`config.mk`:
```
export PLATFORM = ihp-sg13g2
export DESIGN_NAME = maze_path_solver_flat
export DESIGN_NICKNAME = d
export VERILOG_FILES = /design/src/rtl/maze_path_solver_pkg.sv /design/src/rtl/maze_path_solver_if.sv /design/src/rtl/maze_path_solver_stack.sv /design/src/rtl/maze_path_solver.sv /design/src/flat_wrapper.sv
export SDC_FILE = /design/constraint.sdc
export NUM_CORES = 1
export LEC_CHECK = 0
export BUFFER_PORTS_ARGS = -buffer_cell sg13g2_buf_2
export CORE_MARGIN = 20
export CORE_UTILIZATION = 30
export CTS_CLUSTER_SIZE = 7
export DETAILED_ROUTE_END_ITERATION = 8
export PLACE_DENSITY = 0.56
export SYNTH_ARGS = -nofsm -noshare
export SYNTH_HDL_FRONTEND = slang
export SYNTH_HIERARCHICAL = 1
export SYNTH_SLANG_ARGS = --single-unit
```
`constraint.sdc`:
```
create_clock -name clk -period 4.5 [get_ports clk]
set_clock_uncertainty 0.2 [all_clocks]
set_input_delay 0.45 -clock clk [delete_from_list [all_inputs] [get_ports clk]]
set_output_delay 0.45 -clock clk [all_outputs]
set_load 0.01 [all_outputs]
```
`src/rtl/maze_path_solver_pkg.sv`:
```
// Shared types for the maze solver: FSM states, cell coordinates and corner cells.
package maze_pkg;

   typedef enum logic [2:0] {IDLE, LOAD, CHECK, SEARCH, OUTPUT, FAIL} state_t;

   // Coordinate fields are sized for the largest legal maze (N=16).
   localparam int CW = 4;

   typedef struct packed {
      logic [CW-1:0] row;
      logic [CW-1:0] col;
   } coord_t;

   function automatic coord_t start_cell(input int n);
      coord_t c;
      c.row = '0;
      c.col = CW'(n - 1);
      return c;
   endfunction

   function automatic coord_t goal_cell(input int n);
      coord_t c;
      c.row = CW'(n - 1);
      c.col = '0;
      return c;
   endfunction

endpackage

```
`src/rtl/maze_path_solver_if.sv`:
```
// Maze row input and path beat output of the solver.
interface maze_path_solver_if #(parameter int N = 8);

   localparam int RW = $clog2(N);

   logic          in_valid;
   logic [N-1:0]  maze;
   logic          busy;
   logic          out_valid;
   logic [RW-1:0] out_row;
   logic [RW-1:0] out_col;
   logic          out_last;
   logic          no_path;

   modport master (
      output in_valid, maze,
      input  busy, out_valid, out_row, out_col, out_last, no_path
   );

   modport slave (
      input  in_valid, maze,
      output busy, out_valid, out_row, out_col, out_last, no_path
   );

endinterface

```
`src/rtl/maze_path_solver_stack.sv`:
```
// Coordinate LIFO holding the current DFS path; zero-latency top and indexed read.
module maze_path_stack
   import maze_pkg::*;
#(
   parameter int PD  = 15,
   parameter int SPW = $clog2(PD + 1)
) (
   input  logic           clk,
   input  logic           rst_n,
   input  logic           clear,
   input  logic           push,
   input  logic           pop,
   input  coord_t         push_dat,
   output coord_t         top,
   output logic [SPW-1:0] sp,
   input  logic [SPW-1:0] rd_idx,
   output coord_t         rd_dat
);

   coord_t         mem [PD];
   logic [SPW-1:0] base;

   // A clear in the same cycle as a push restarts the stack with that entry.
   assign base = clear ? '0 : sp;

   always_ff @(posedge clk or negedge rst_n) begin
      if (!rst_n) begin
         sp <= '0;
      end else if (push) begin
         sp <= base + SPW'(1);
      end else if (pop) begin
         sp <= base - SPW'(1);
      end else begin
         sp <= base;
      end
   end

   always_ff @(posedge clk) begin
      if (push) begin
         mem[base] <= push_dat;
      end
   end

   assign top    = (sp == '0) ? '0 : mem[sp - SPW'(1)];
   assign rd_dat = (rd_idx < SPW'(PD)) ? mem[rd_idx] : '0;

endmodule

```
`src/rtl/maze_path_solver.sv`:
```
// Rat-in-a-maze DFS from (0,N-1) to (N-1,0); first beat one cycle after goal found.
// No backpressure: path streams one cell per cycle, in_valid ignored once loaded.
module maze_path_solver
   import maze_pkg::*;
#(
   parameter int N = 8
) (
   input  logic              clk,
   input  logic              rst_n,
   maze_path_solver_if.slave bus
);

   localparam int RW  = $clog2(N);
   localparam int PD  = 2 * N - 1;
   localparam int SPW = $clog2(PD + 1);
   localparam int SCW = $clog2(2 * N * N + 2);
   localparam coord_t START = start_cell(N);
   localparam coord_t GOAL  = goal_cell(N);

   state_t         state;
   logic [N-1:0]   maze_q [N];
   logic [N-1:0]   dead_q [N];
   logic [RW-1:0]  row_cnt;
   logic [SPW-1:0] out_idx;
   logic [SCW-1:0] search_cnt;

   logic          busy_q;
   logic          out_valid_q;
   logic [RW-1:0] out_row_q;
   logic [RW-1:0] out_col_q;
   logic          out_last_q;
   logic          no_path_q;

   coord_t         top;
   coord_t         rd_dat;
   coord_t         push_dat;
   logic           push;
   logic           pop;
   logic           clear;
   logic [SPW-1:0] sp;

   logic [RW-1:0] r;
   logic [RW-1:0] c;
   logic [RW-1:0] r_dn;
   logic [RW-1:0] c_lf;
   logic          at_goal;
   logic          down_ok;
   logic          left_ok;
   logic          ends_ok;

   maze_path_stack #(.PD(PD)) u_stack (
      .clk      (clk),
      .rst_n    (rst_n),
      .clear    (clear),
      .push     (push),
      .pop      (pop),
      .push_dat (push_dat),
      .top      (top),
      .sp       (sp),
      .rd_idx   (out_idx),
      .rd_dat   (rd_dat)
   );

   always_comb begin
      r        = RW'(top.row);
      c        = RW'(top.col);
      r_dn     = r + RW'(1);
      c_lf     = c - RW'(1);
      at_goal  = (top == GOAL);
      // Boundary tests gate the neighbour lookup so wrapped indices never matter.
      down_ok  = (top.row < CW'(N - 1)) && maze_q[r_dn][c] && !dead_q[r_dn][c];
      left_ok  = (top.col != '0) && maze_q[r][c_lf] && !dead_q[r][c_lf];
      ends_ok  = maze_q[0][N-1] && maze_q[N-1][0];
      clear    = (state == CHECK);
      push     = 1'b0;
      pop      = 1'b0;
      push_dat = START;
      if (state == CHECK) begin
         push = ends_ok;
      end else if (state == SEARCH && !at_goal) begin
         if (down_ok) begin
            push     = 1'b1;
            push_dat = '{row: CW'(r_dn), col: top.col};
         end else if (left_ok) begin
            push     = 1'b1;
            push_dat = '{row: top.row, col: CW'(c_lf)};
         end else begin
            pop = 1'b1;
         end
      end
   end

   always_ff @(posedge clk or negedge rst_n) begin
      if (!rst_n) begin
         state       <= IDLE;
         row_cnt     <= '0;
         out_idx     <= '0;
         search_cnt  <= '0;
         busy_q      <= 1'b0;
         out_valid_q <= 1'b0;
         out_row_q   <= '0;
         out_col_q   <= '0;
         out_last_q  <= 1'b0;
         no_path_q   <= 1'b0;
         for (int i = 0; i < N; i++) begin
            maze_q[i] <= '0;
            dead_q[i] <= '0;
         end
      end else begin
         out_valid_q <= 1'b0;
         out_row_q   <= '0;
         out_col_q   <= '0;
         out_last_q  <= 1'b0;
         no_path_q   <= 1'b0;
         case (state)
            IDLE: begin
               if (bus.in_valid) begin
                  maze_q[0] <= bus.maze;
                  row_cnt   <= RW'(1);
                  busy_q    <= 1'b1;
                  state     <= LOAD;
               end
            end
            LOAD: begin
               if (bus.in_valid) begin
                  maze_q[row_cnt] <= bus.maze;
                  if (row_cnt == RW'(N - 1)) begin
                     state <= CHECK;
                  end else begin
                     row_cnt <= row_cnt + RW'(1);
                  end
               end else begin
                  busy_q <= 1'b0;
                  state  <= IDLE;
               end
            end
            CHECK: begin
               for (int i = 0; i < N; i++) begin
                  dead_q[i] <= '0;
               end
               out_idx    <= '0;
               search_cnt <= '0;
               if (ends_ok) begin
                  state <= SEARCH;
               end else begin
                  out_valid_q <= 1'b1;
                  out_last_q  <= 1'b1;
                  no_path_q   <= 1'b1;
                  state       <= FAIL;
               end
            end
            SEARCH: begin
               search_cnt <= search_cnt + SCW'(1);
               if (at_goal) begin
                  out_valid_q <= 1'b1;
                  out_row_q   <= RW'(rd_dat.row);
                  out_col_q   <= RW'(rd_dat.col);
                  out_last_q  <= (out_idx == sp - SPW'(1));
                  out_idx     <= out_idx + SPW'(1);
                  state       <= OUTPUT;
               end else if (!down_ok && !left_ok) begin
                  dead_q[r][c] <= 1'b1;
                  if (sp == SPW'(1)) begin
                     out_valid_q <= 1'b1;
                     out_last_q  <= 1'b1;
                     no_path_q   <= 1'b1;
                     state       <= FAIL;
                  end
               end
            end
            OUTPUT: begin
               if (out_idx == sp) begin
                  busy_q <= 1'b0;
                  state  <= IDLE;
               end else begin
                  out_valid_q <= 1'b1;
                  out_row_q   <= RW'(rd_dat.row);
                  out_col_q   <= RW'(rd_dat.col);
                  out_last_q  <= (out_idx == sp - SPW'(1));
                  out_idx     <= out_idx + SPW'(1);
               end
            end
            FAIL: begin
               busy_q <= 1'b0;
               state  <= IDLE;
            end
            default: state <= IDLE;
         endcase
      end
   end

   // Each cell is pushed and popped at most once, so DFS must finish within 2*N*N cycles.
   always @(posedge clk) begin
      if (rst_n && state == SEARCH) begin
         assert (int'(search_cnt) < 2 * N * N);
      end
   end

   assign bus.busy      = busy_q;
   assign bus.out_valid = out_valid_q;
   assign bus.out_row   = out_row_q;
   assign bus.out_col   = out_col_q;
   assign bus.out_last  = out_last_q;
   assign bus.no_path   = no_path_q;

endmodule
```
`src/flat_wrapper.sv`:
```
// flat-port wrapper written by rule: the top's interface ports become plain ports
module maze_path_solver_flat import maze_pkg::*;
#(
   parameter int N = 8
)
  (clk, rst_n, bus_in_valid, bus_maze, bus_busy, bus_out_valid, bus_out_row, bus_out_col, bus_out_last, bus_no_path);
  maze_path_solver_if #(.N(N)) bus_i ();
  input  logic clk;
  input  logic rst_n;
  input wire logic [$bits(bus_i.in_valid)-1:0] bus_in_valid;
  input wire logic [$bits(bus_i.maze)-1:0] bus_maze;
  output wire logic [$bits(bus_i.busy)-1:0] bus_busy;
  output wire logic [$bits(bus_i.out_valid)-1:0] bus_out_valid;
  output wire logic [$bits(bus_i.out_row)-1:0] bus_out_row;
  output wire logic [$bits(bus_i.out_col)-1:0] bus_out_col;
  output wire logic [$bits(bus_i.out_last)-1:0] bus_out_last;
  output wire logic [$bits(bus_i.no_path)-1:0] bus_no_path;
  assign bus_i.in_valid = bus_in_valid;
  assign bus_i.maze = bus_maze;
  assign bus_busy = bus_i.busy;
  assign bus_out_valid = bus_i.out_valid;
  assign bus_out_row = bus_i.out_row;
  assign bus_out_col = bus_i.out_col;
  assign bus_out_last = bus_i.out_last;
  assign bus_no_path = bus_i.no_path;
  maze_path_solver #(.N(N)) u_core (.clk(clk), .rst_n(rst_n), .bus(bus_i));
endmodule
```
==> run_results.csv, run 1 <==
group,metric,value,unit
worst_hold_path,min-delay-start,"u_core/dead_q[25]",
place,pre_cts_ws,0.106,ns
worst_setup_path,cp.arrival,4.24,ns
worst_hold_path,min_path_type,"reg -> reg",
logic_synthesis,netlist_area_before_placement,28600,µm²
status,run_status,"finished, final reports clean",
worst_setup_path,timing.reg2reg.worst_path_depth,22,
final_layout,share_of_the_core_filled_with_cells,33.8,%
floorplan,boundaryPins,21,
timing,share_of_the_cycle_needed_by_the_critical_path_after_routing,95.4,%
timing,finalSetupViolCount,0,
floorplan,floorplan.core_area,94500,µm²
timing,report.final.hold_viol_count,0,
clock_network,cts-htree-levels,3,
worst_setup_path,crit_path_cell_trace,"buf_2 -> buf_1 -> mux2_1 -> a22oi_1 -> inv_1 -> mux4_1 -> buf_8 -> buf_4 -> buf_1 -> buf_1 -> nor2_1 -> a221oi_1 -> a22oi_1 -> a221oi_1 -> a21oi_2 -> o21ai_1 -> nand2_1 -> o21ai_1 -> nor2b_2 -> and2_1 -> nand2_1 -> mux2_1",
floorplan,fp-row-count,81,
timing,worst_slack,0.207,ns
grt,antenna_found_initial,0,
grt,first_pass_grt_wire_length,95.3,mm
timing,headroom_to_the_max_slew_limit,57.3,%
floorplan,design.die.area,122000,µm²
worst_setup_path,critPathMaxStageDelay,0.39,ns
logic_synthesis,per_instance_average_area_after_synthesis,19.5,µm²
timing,setup_repair_after_global_routing_missed_its_margin,"true",
floorplan,tapcell.inserted,0,
worst_setup_path,cp.required,4.44,ns
worst_setup_path,ff2ff_setup_slack,0.21,ns
clock_network,cts.reportedPaths.clkPinSlew,0.02,ns
worst_setup_path,crit-reg2reg-launch,"u_core/u_stack/sp[1]",
drt,vias,12000,
worst_setup_path,critical-path-top-delay-family,"buffers and inverters",
floorplan,die_h,349,µm
logic_synthesis,syn-instance-count,1469,
final_layout,final_layout_size_suffix_gt1_share,7.57,%
worst_setup_path,criticalPathCategory,"reg -> reg",
final_layout,final_net_count,1715,
grt,overflow,0,
drt,postRouteAntennaNets,0,
grt,grt_resource_usage_total,6.72,%
clock_network,cts_made_buffers,48,
worst_setup_path,path_buf_inv,7,
worst_setup_path,start_kind,"flop",
clock_network,clock_path_buffers,3,
worst_hold_path,worst_hold_path.num_cells,2,
worst_setup_path,critical_path.reg2reg.endpoint,"u_core/u_stack/mem[3][6]",
timing,maxSlewViolCount,0,
place,dpl.hpwl,49.3,mm
timing,tightest_slew,1.07,ns
worst_hold_path,whs_endpoint,"u_core/dead_q[25]",
place,io_buffers,20,
worst_setup_path,crit_top_cell,"sg13g2_buf_1",
logic_synthesis,number_of_warnings_printed_during_yosys_synthesis,5,
drt,drt_first_pass_iters,5,
drt,detail_route.wl_per_cell,37.6,µm
grt,vias_in_the_first_global_route,12300,
power,power.total,8710,µW
timing,finalWorstPathRequiredPeriod,4.29,ns
place,gpl.final_weighted_congestion,0.478,
timing,timing.fmax,233,MHz
floorplan,chipWidth,349,µm
flow_run,drv.max_cap_violation_count,0,
clock_network,cts_root_buf,"sg13g2_buf_16",
worst_setup_path,cp-end-kind,"flop",
timing,max_fanout_violation_count,0,
final_layout,area_overhead_of_the_layout_relative_to_synthesis,11.5,%
drt,finalWirelength,64.0,mm
clock_network,cts_tree,"done",
final_layout,antenna_cells,0,
drt,route.detailed.vias_per_inst,7.04,
grt,grt_start_max_net_pins,9,
power,vdd_drop_max,0.00336,V
worst_setup_path,critical_path.slowest_cell,"sg13g2_nand2_1",
floorplan,start_util,30.3,%
drt,drc,0,
drt,drt_iter0_markers,701,
clock_network,worstSkewPairLatency,0.27,ns
power,powerDensity,273,nW/µm²
worst_setup_path,worstPathMaxFanout,8,
power,power.static_leakage,4.09,µW
clock_network,cts_num_sinks,272,
registers in the layout (all words and copies together) (netlist names):
| signal | flops |
|---|---|
| u_core/u_stack/sp | 4 |
| u_core/maze_q | 64 |
| u_core/bus.out_col | 3 |
| u_core/out_idx | 4 |
| u_core/row_cnt | 3 |
| u_core/u_stack/mem | 120 |
| u_core/bus.no_path | 1 |
| u_core/bus.out_valid | 1 |
| u_core/bus.busy | 1 |
| u_core/dead_q | 64 |
| u_core/bus.out_last | 1 |
| u_core/state | 3 |
| u_core/bus.out_row | 3 |
where the power goes:
group / total (µW) / internal (µW) / switching, µW
clock: 2370 / 1580 / 780
sequential: 4010 / 3780 / 227
combinational: 2330 / 1060 / 1280
routing by layer:
metal / global-route usage, % / share of wire, % / wire, µm
Metal2: 15.3 / 48 / 30900
Metal3: 11.8 / 49 / 31100
Metal4: 0.0867 / 3.1 / 1970
Metal5: 0 / 0.0031 / 2
worst min-delay path: stages, from the launching register on:
cell	delay (ns)
sg13g2_dfrbpq_1	0.18
sg13g2_nand2_1	0.04
sg13g2_o21ai_1	0.04
worst max path at each step:
stage                                    start                  endpoint  slack [ns]  depth (start not counted)
after floorplan           u_core/u_stack/sp[1]  u_core/u_stack/mem[5][0]        1.03                         25
after global placement    u_core/u_stack/sp[1]  u_core/u_stack/mem[9][0]        0.25                         19
after detailed placement  u_core/u_stack/sp[1]  u_core/u_stack/mem[9][0]        0.11                         21
after CTS                 u_core/u_stack/sp[1]  u_core/u_stack/mem[9][0]        0.06                         21
after global routing      u_core/u_stack/sp[1]  u_core/u_stack/mem[6][4]       -0.04                         23
final                     u_core/u_stack/sp[1]  u_core/u_stack/mem[3][6]        0.21                         22
cells in the final DEF (no fill, tap or decap), types with 43 or more instances in the layout:
| cell type | count |
|---|---|
| sg13g2_mux2_1 | 238 |
| sg13g2_buf_16 | 49 |
| sg13g2_nand2_1 | 107 |
| sg13g2_tiehi | 120 |
| sg13g2_dfrbpq_1 | 272 |
| sg13g2_buf_1 | 174 |
| sg13g2_nand3_1 | 55 |
| sg13g2_mux4_1 | 67 |
| sg13g2_a21oi_1 | 51 |
| sg13g2_o21ai_1 | 132 |
| sg13g2_nor2_1 | 90 |
| sg13g2_buf_2 | 43 |
cell type report:
class / count / area [µm²]
tie: 120 / 871
sequential: 272 / 13300
multi-input combinational: 1009 / 13500
inverter: 26 / 154
timing repair buffer: 227 / 1850
clock inverter: 1 / 5.44
clock buffer: 49 / 2220
fill: 5941 / 62600
per-stage QoR:
| stage | cell area (µm²) | cells | TNS, ns | hold WS, ns |
|---|---|---|---|---|
| final | 31900 | 1704 | 0 | 0.0980 |
| after global routing | 31900 | 1704 | -0.294 | 0.116 |
| after global placement | 29600 | 1650 | 0 | 0.0878 |
| after detailed placement | 29600 | 1651 | 0 | 0.0921 |
| after floorplan | 29500 | 1588 | 0 | 0.0699 |
| after CTS | 31900 | 1701 | 0 | 0.0987 |
what timing repair did:
| item | in CTS | in global routing |
|---|---|---|
| setup buffers | 0 | 3 |
| endpoints found under the setup margin | 0 | 127 |
| gates resized for setup | 0 | 8 |
| hold buffers | 0 | 0 |
(Power assumes the default switching activity.)
==> run 2, diff against run 1 <==
--- a/config.mk
+++ b/config.mk
@@ -5,12 +5,12 @@
 export SDC_FILE = /design/constraint.sdc
 export NUM_CORES = 1
 export LEC_CHECK = 0
+export ABC_AREA = 1
 export BUFFER_PORTS_ARGS = -buffer_cell sg13g2_buf_2
 export CORE_MARGIN = 20
-export CORE_UTILIZATION = 30
+export CORE_UTILIZATION = 43
 export CTS_CLUSTER_SIZE = 7
 export DETAILED_ROUTE_END_ITERATION = 8
-export PLACE_DENSITY = 0.56
 export SYNTH_ARGS = -nofsm -noshare
 export SYNTH_HDL_FRONTEND = slang
 export SYNTH_HIERARCHICAL = 1
==> run_results.csv, run 2 <==
group,metric,value,unit
status,run_status,"finished, final reports clean",
worst_setup_path,timing.reg2reg.worst_path_depth,24,
clock_network,cts_tree,"done",
drt,drc,0,
final_layout,area_overhead_of_the_layout_relative_to_synthesis,10.2,%
timing,finalWorstPathRequiredPeriod,4.12,ns
final_layout,final_net_count,2472,
place,io_buffers,20,
timing,report.final.hold_viol_count,0,
floorplan,die_h,304,µm
worst_setup_path,crit-reg2reg-launch,"u_core/u_stack/sp[1]",
drt,drt_iter0_markers,1017,
drt,postRouteAntennaNets,0,
drt,finalWirelength,71.5,mm
worst_setup_path,worstPathMaxFanout,8,
final_layout,regMostFlops,"u_core/u_stack/mem",
floorplan,tapcell.inserted,0,
timing,share_of_the_cycle_needed_by_the_critical_path_after_routing,91.5,%
final_layout,antenna_cells,0,
grt,antenna_found_initial,0,
place,gpl.final_weighted_congestion,0.523,
worst_setup_path,cp.arrival,4.09,ns
worst_setup_path,cp.required,4.48,ns
drt,vias,15900,
place,dpl_cell_area,30900,µm²
logic_synthesis,syn-instance-count,2179,
floorplan,boundaryPins,21,
final_layout,fillCellCount,4187,
worst_setup_path,criticalPathCategory,"reg -> reg",
floorplan,floorplan.core_area,68700,µm²
timing,maxSlewViolCount,0,
grt,global_route.usage.metal4,0.345,%
grt,overflow,0,
clock_network,cts-htree-levels,3,
final_layout,final_layout_size_suffix_gt1_share,9.39,%
timing,tightest_slew,0.603,ns
grt,vias_in_the_first_global_route,15600,
drt,route.detailed.vias_per_inst,6.47,
floorplan,chipWidth,304,µm
clock_network,worstSkewPairLatency,0.33,ns
floorplan,fp-row-count,69,
logic_synthesis,netlist_area_before_placement,29900,µm²
worst_setup_path,ff2ff_setup_slack,0.38,ns
final_layout,layout_commonest_cell,"sg13g2_nand2_1",
grt,metal3_track_utilization_from_global_routing,17.2,%
worst_setup_path,critical_path.reg2reg.endpoint,"u_core/u_stack/mem[14][5]",
power,vdd_drop_max,0.0102,V
power,powerDensity,292,nW/µm²
timing,timing.fmax,243,MHz
clock_network,cts.reportedPaths.clkPinSlew,0.03,ns
logic_synthesis,number_of_warnings_printed_during_yosys_synthesis,5,
floorplan,start_util,43.6,%
grt,gr-usage-metal2,22.7,%
grt,first_pass_grt_wire_length,109,mm
final_layout,final_cell_area,33000,µm²
drt,drt_first_pass_iters,5,
place,dpl.hpwl,55.1,mm
grt,global_route.peak_usage_layer,"Metal2",
clock_network,cts_num_sinks,272,
timing,max_fanout_violation_count,0,
logic_synthesis,per_instance_average_area_after_synthesis,13.7,µm²
timing,fin_tns_setup,0,ns
power,power.static_leakage,2.36,µW
flow_run,drv.max_cap_violation_count,0,
drt,detail_route.wl_per_cell,29.1,µm
clock_network,cts_made_buffers,48,
clock_network,cts_hold_buffers,0,
final_layout,largestRegisters,"u_core/u_stack/mem (120), u_core/dead_q (64), u_core/maze_q (64)",
timing,setup_repair_after_global_routing_missed_its_margin,"false",
final_layout,largest_register_ffs,120,
timing,finalSetupViolCount,0,
timing,headroom_to_the_max_slew_limit,75.9,%
worst_setup_path,cp-end-kind,"flop",
clock_network,clock_path_buffers,3,
floorplan,design.die.area,92400,µm²
clock_network,cts_root_buf,"sg13g2_buf_8",
worst_setup_path,start_kind,"flop",
grt,grt_resource_usage_total,9.93,%
grt,grt_start_max_net_pins,9,
worst_hold_path,worst_hold_path.num_cells,2,
final_layout,commonest_non_fill_non_tap_cells_in_the_layout,"sg13g2_nand2_1, sg13g2_dfrbpq_1, sg13g2_o21ai_1",
worst_hold_path,min_path_type,"reg -> reg",
worst_hold_path,whs_endpoint,"u_core/u_stack/mem[10][7]",
worst_hold_path,min-delay-start,"u_core/u_stack/mem[10][7]",
## run 2: layer usage
metal	routed length, µm	vias to the layer above
Metal5	163	-
Metal1	-	7852
Metal3	34200	630
Metal4	4330	22
Metal2	32800	7428
## run 2: critical path: stages, from the launching register on
cell and delay (ns):
sg13g2_dfrbpq_1 0.26, sg13g2_buf_1 0.19, sg13g2_nor2_2 0.14, sg13g2_buf_2 0.14
sg13g2_buf_2 0.14, sg13g2_a22oi_1 0.11, sg13g2_nand3_1 0.10, sg13g2_nand3_1 0.08
sg13g2_nand2_1 0.20, sg13g2_nor2_2 0.16, sg13g2_inv_1 0.12, sg13g2_nor2_2 0.13
sg13g2_nand2_1 0.15, sg13g2_nor3_1 0.25, sg13g2_nor2_2 0.17, sg13g2_inv_1 0.07
sg13g2_nand2_2 0.08, sg13g2_nor2_2 0.10, sg13g2_inv_4 0.06, sg13g2_o21ai_1 0.28
sg13g2_inv_2 0.14, sg13g2_nor3_2 0.23, sg13g2_nand2_2 0.18, sg13g2_buf_1 0.18
sg13g2_o21ai_1 0.11
## run 2: worst max path at each step
stage	startpoint	endpoint	slack, ns	depth (start not counted)
6_report	u_core/u_stack/sp[1]	u_core/u_stack/mem[14][5]	0.38	24
5_1_grt	u_core/u_stack/sp[0]	u_core/u_stack/mem[10][2]	0.05	29
4_1_cts	u_core/u_stack/sp[0]	u_core/u_stack/mem[14][1]	0.21	29
3_5_place_dp	u_core/u_stack/sp[0]	u_core/u_stack/mem[14][1]	0.24	29
3_3_place_gp	u_core/u_stack/sp[0]	u_core/u_stack/mem[14][5]	0.30	28
2_1_floorplan	u_core/u_stack/sp[1]	u_core/u_stack/mem[10][7]	1.14	33
## run 2: timing repair
action                                  in CTS  in global routing
endpoints found under the hold margin        0                  0
setup buffers                                0                  3
endpoints found under the setup margin       0                104
gates resized for setup                      0                  5
## run 2: final cells by class
cell class	instances	area, µm²	area share, %
tie cells	120	871	2.64
clock inverters	1	5.44	0.0165
flip-flops and latches	272	13300	40.4
repair buffers	265	2010	6.09
inverters	136	798	2.42
clock buffers	49	2030	6.14
multi-input cells	1618	14000	42.3
## run 2: per-stage QoR
stage | hold WS [ns] | util, % | worst slack (ns) | total power [µW] | instances
after CTS | 0.0865 | 47.9 | 0.211 | 9520 | 2458
final | 0.0914 | 48.0 | 0.382 | 9630 | 2461
after floorplan | 0.0658 | - | 1.14 | 6550 | 2298
after detailed placement | 0.0804 | 45.0 | 0.239 | 7330 | 2408
after global routing | 0.0749 | 48.0 | 0.0458 | 10000 | 2461
after global placement | 0.0780 | 45.0 | 0.299 | 7290 | 2408
## run 2: power breakdown
group	switching, µW	internal (µW)
clock network	752	1430
registers	247	3840
logic	2360	994
total	3360	6270
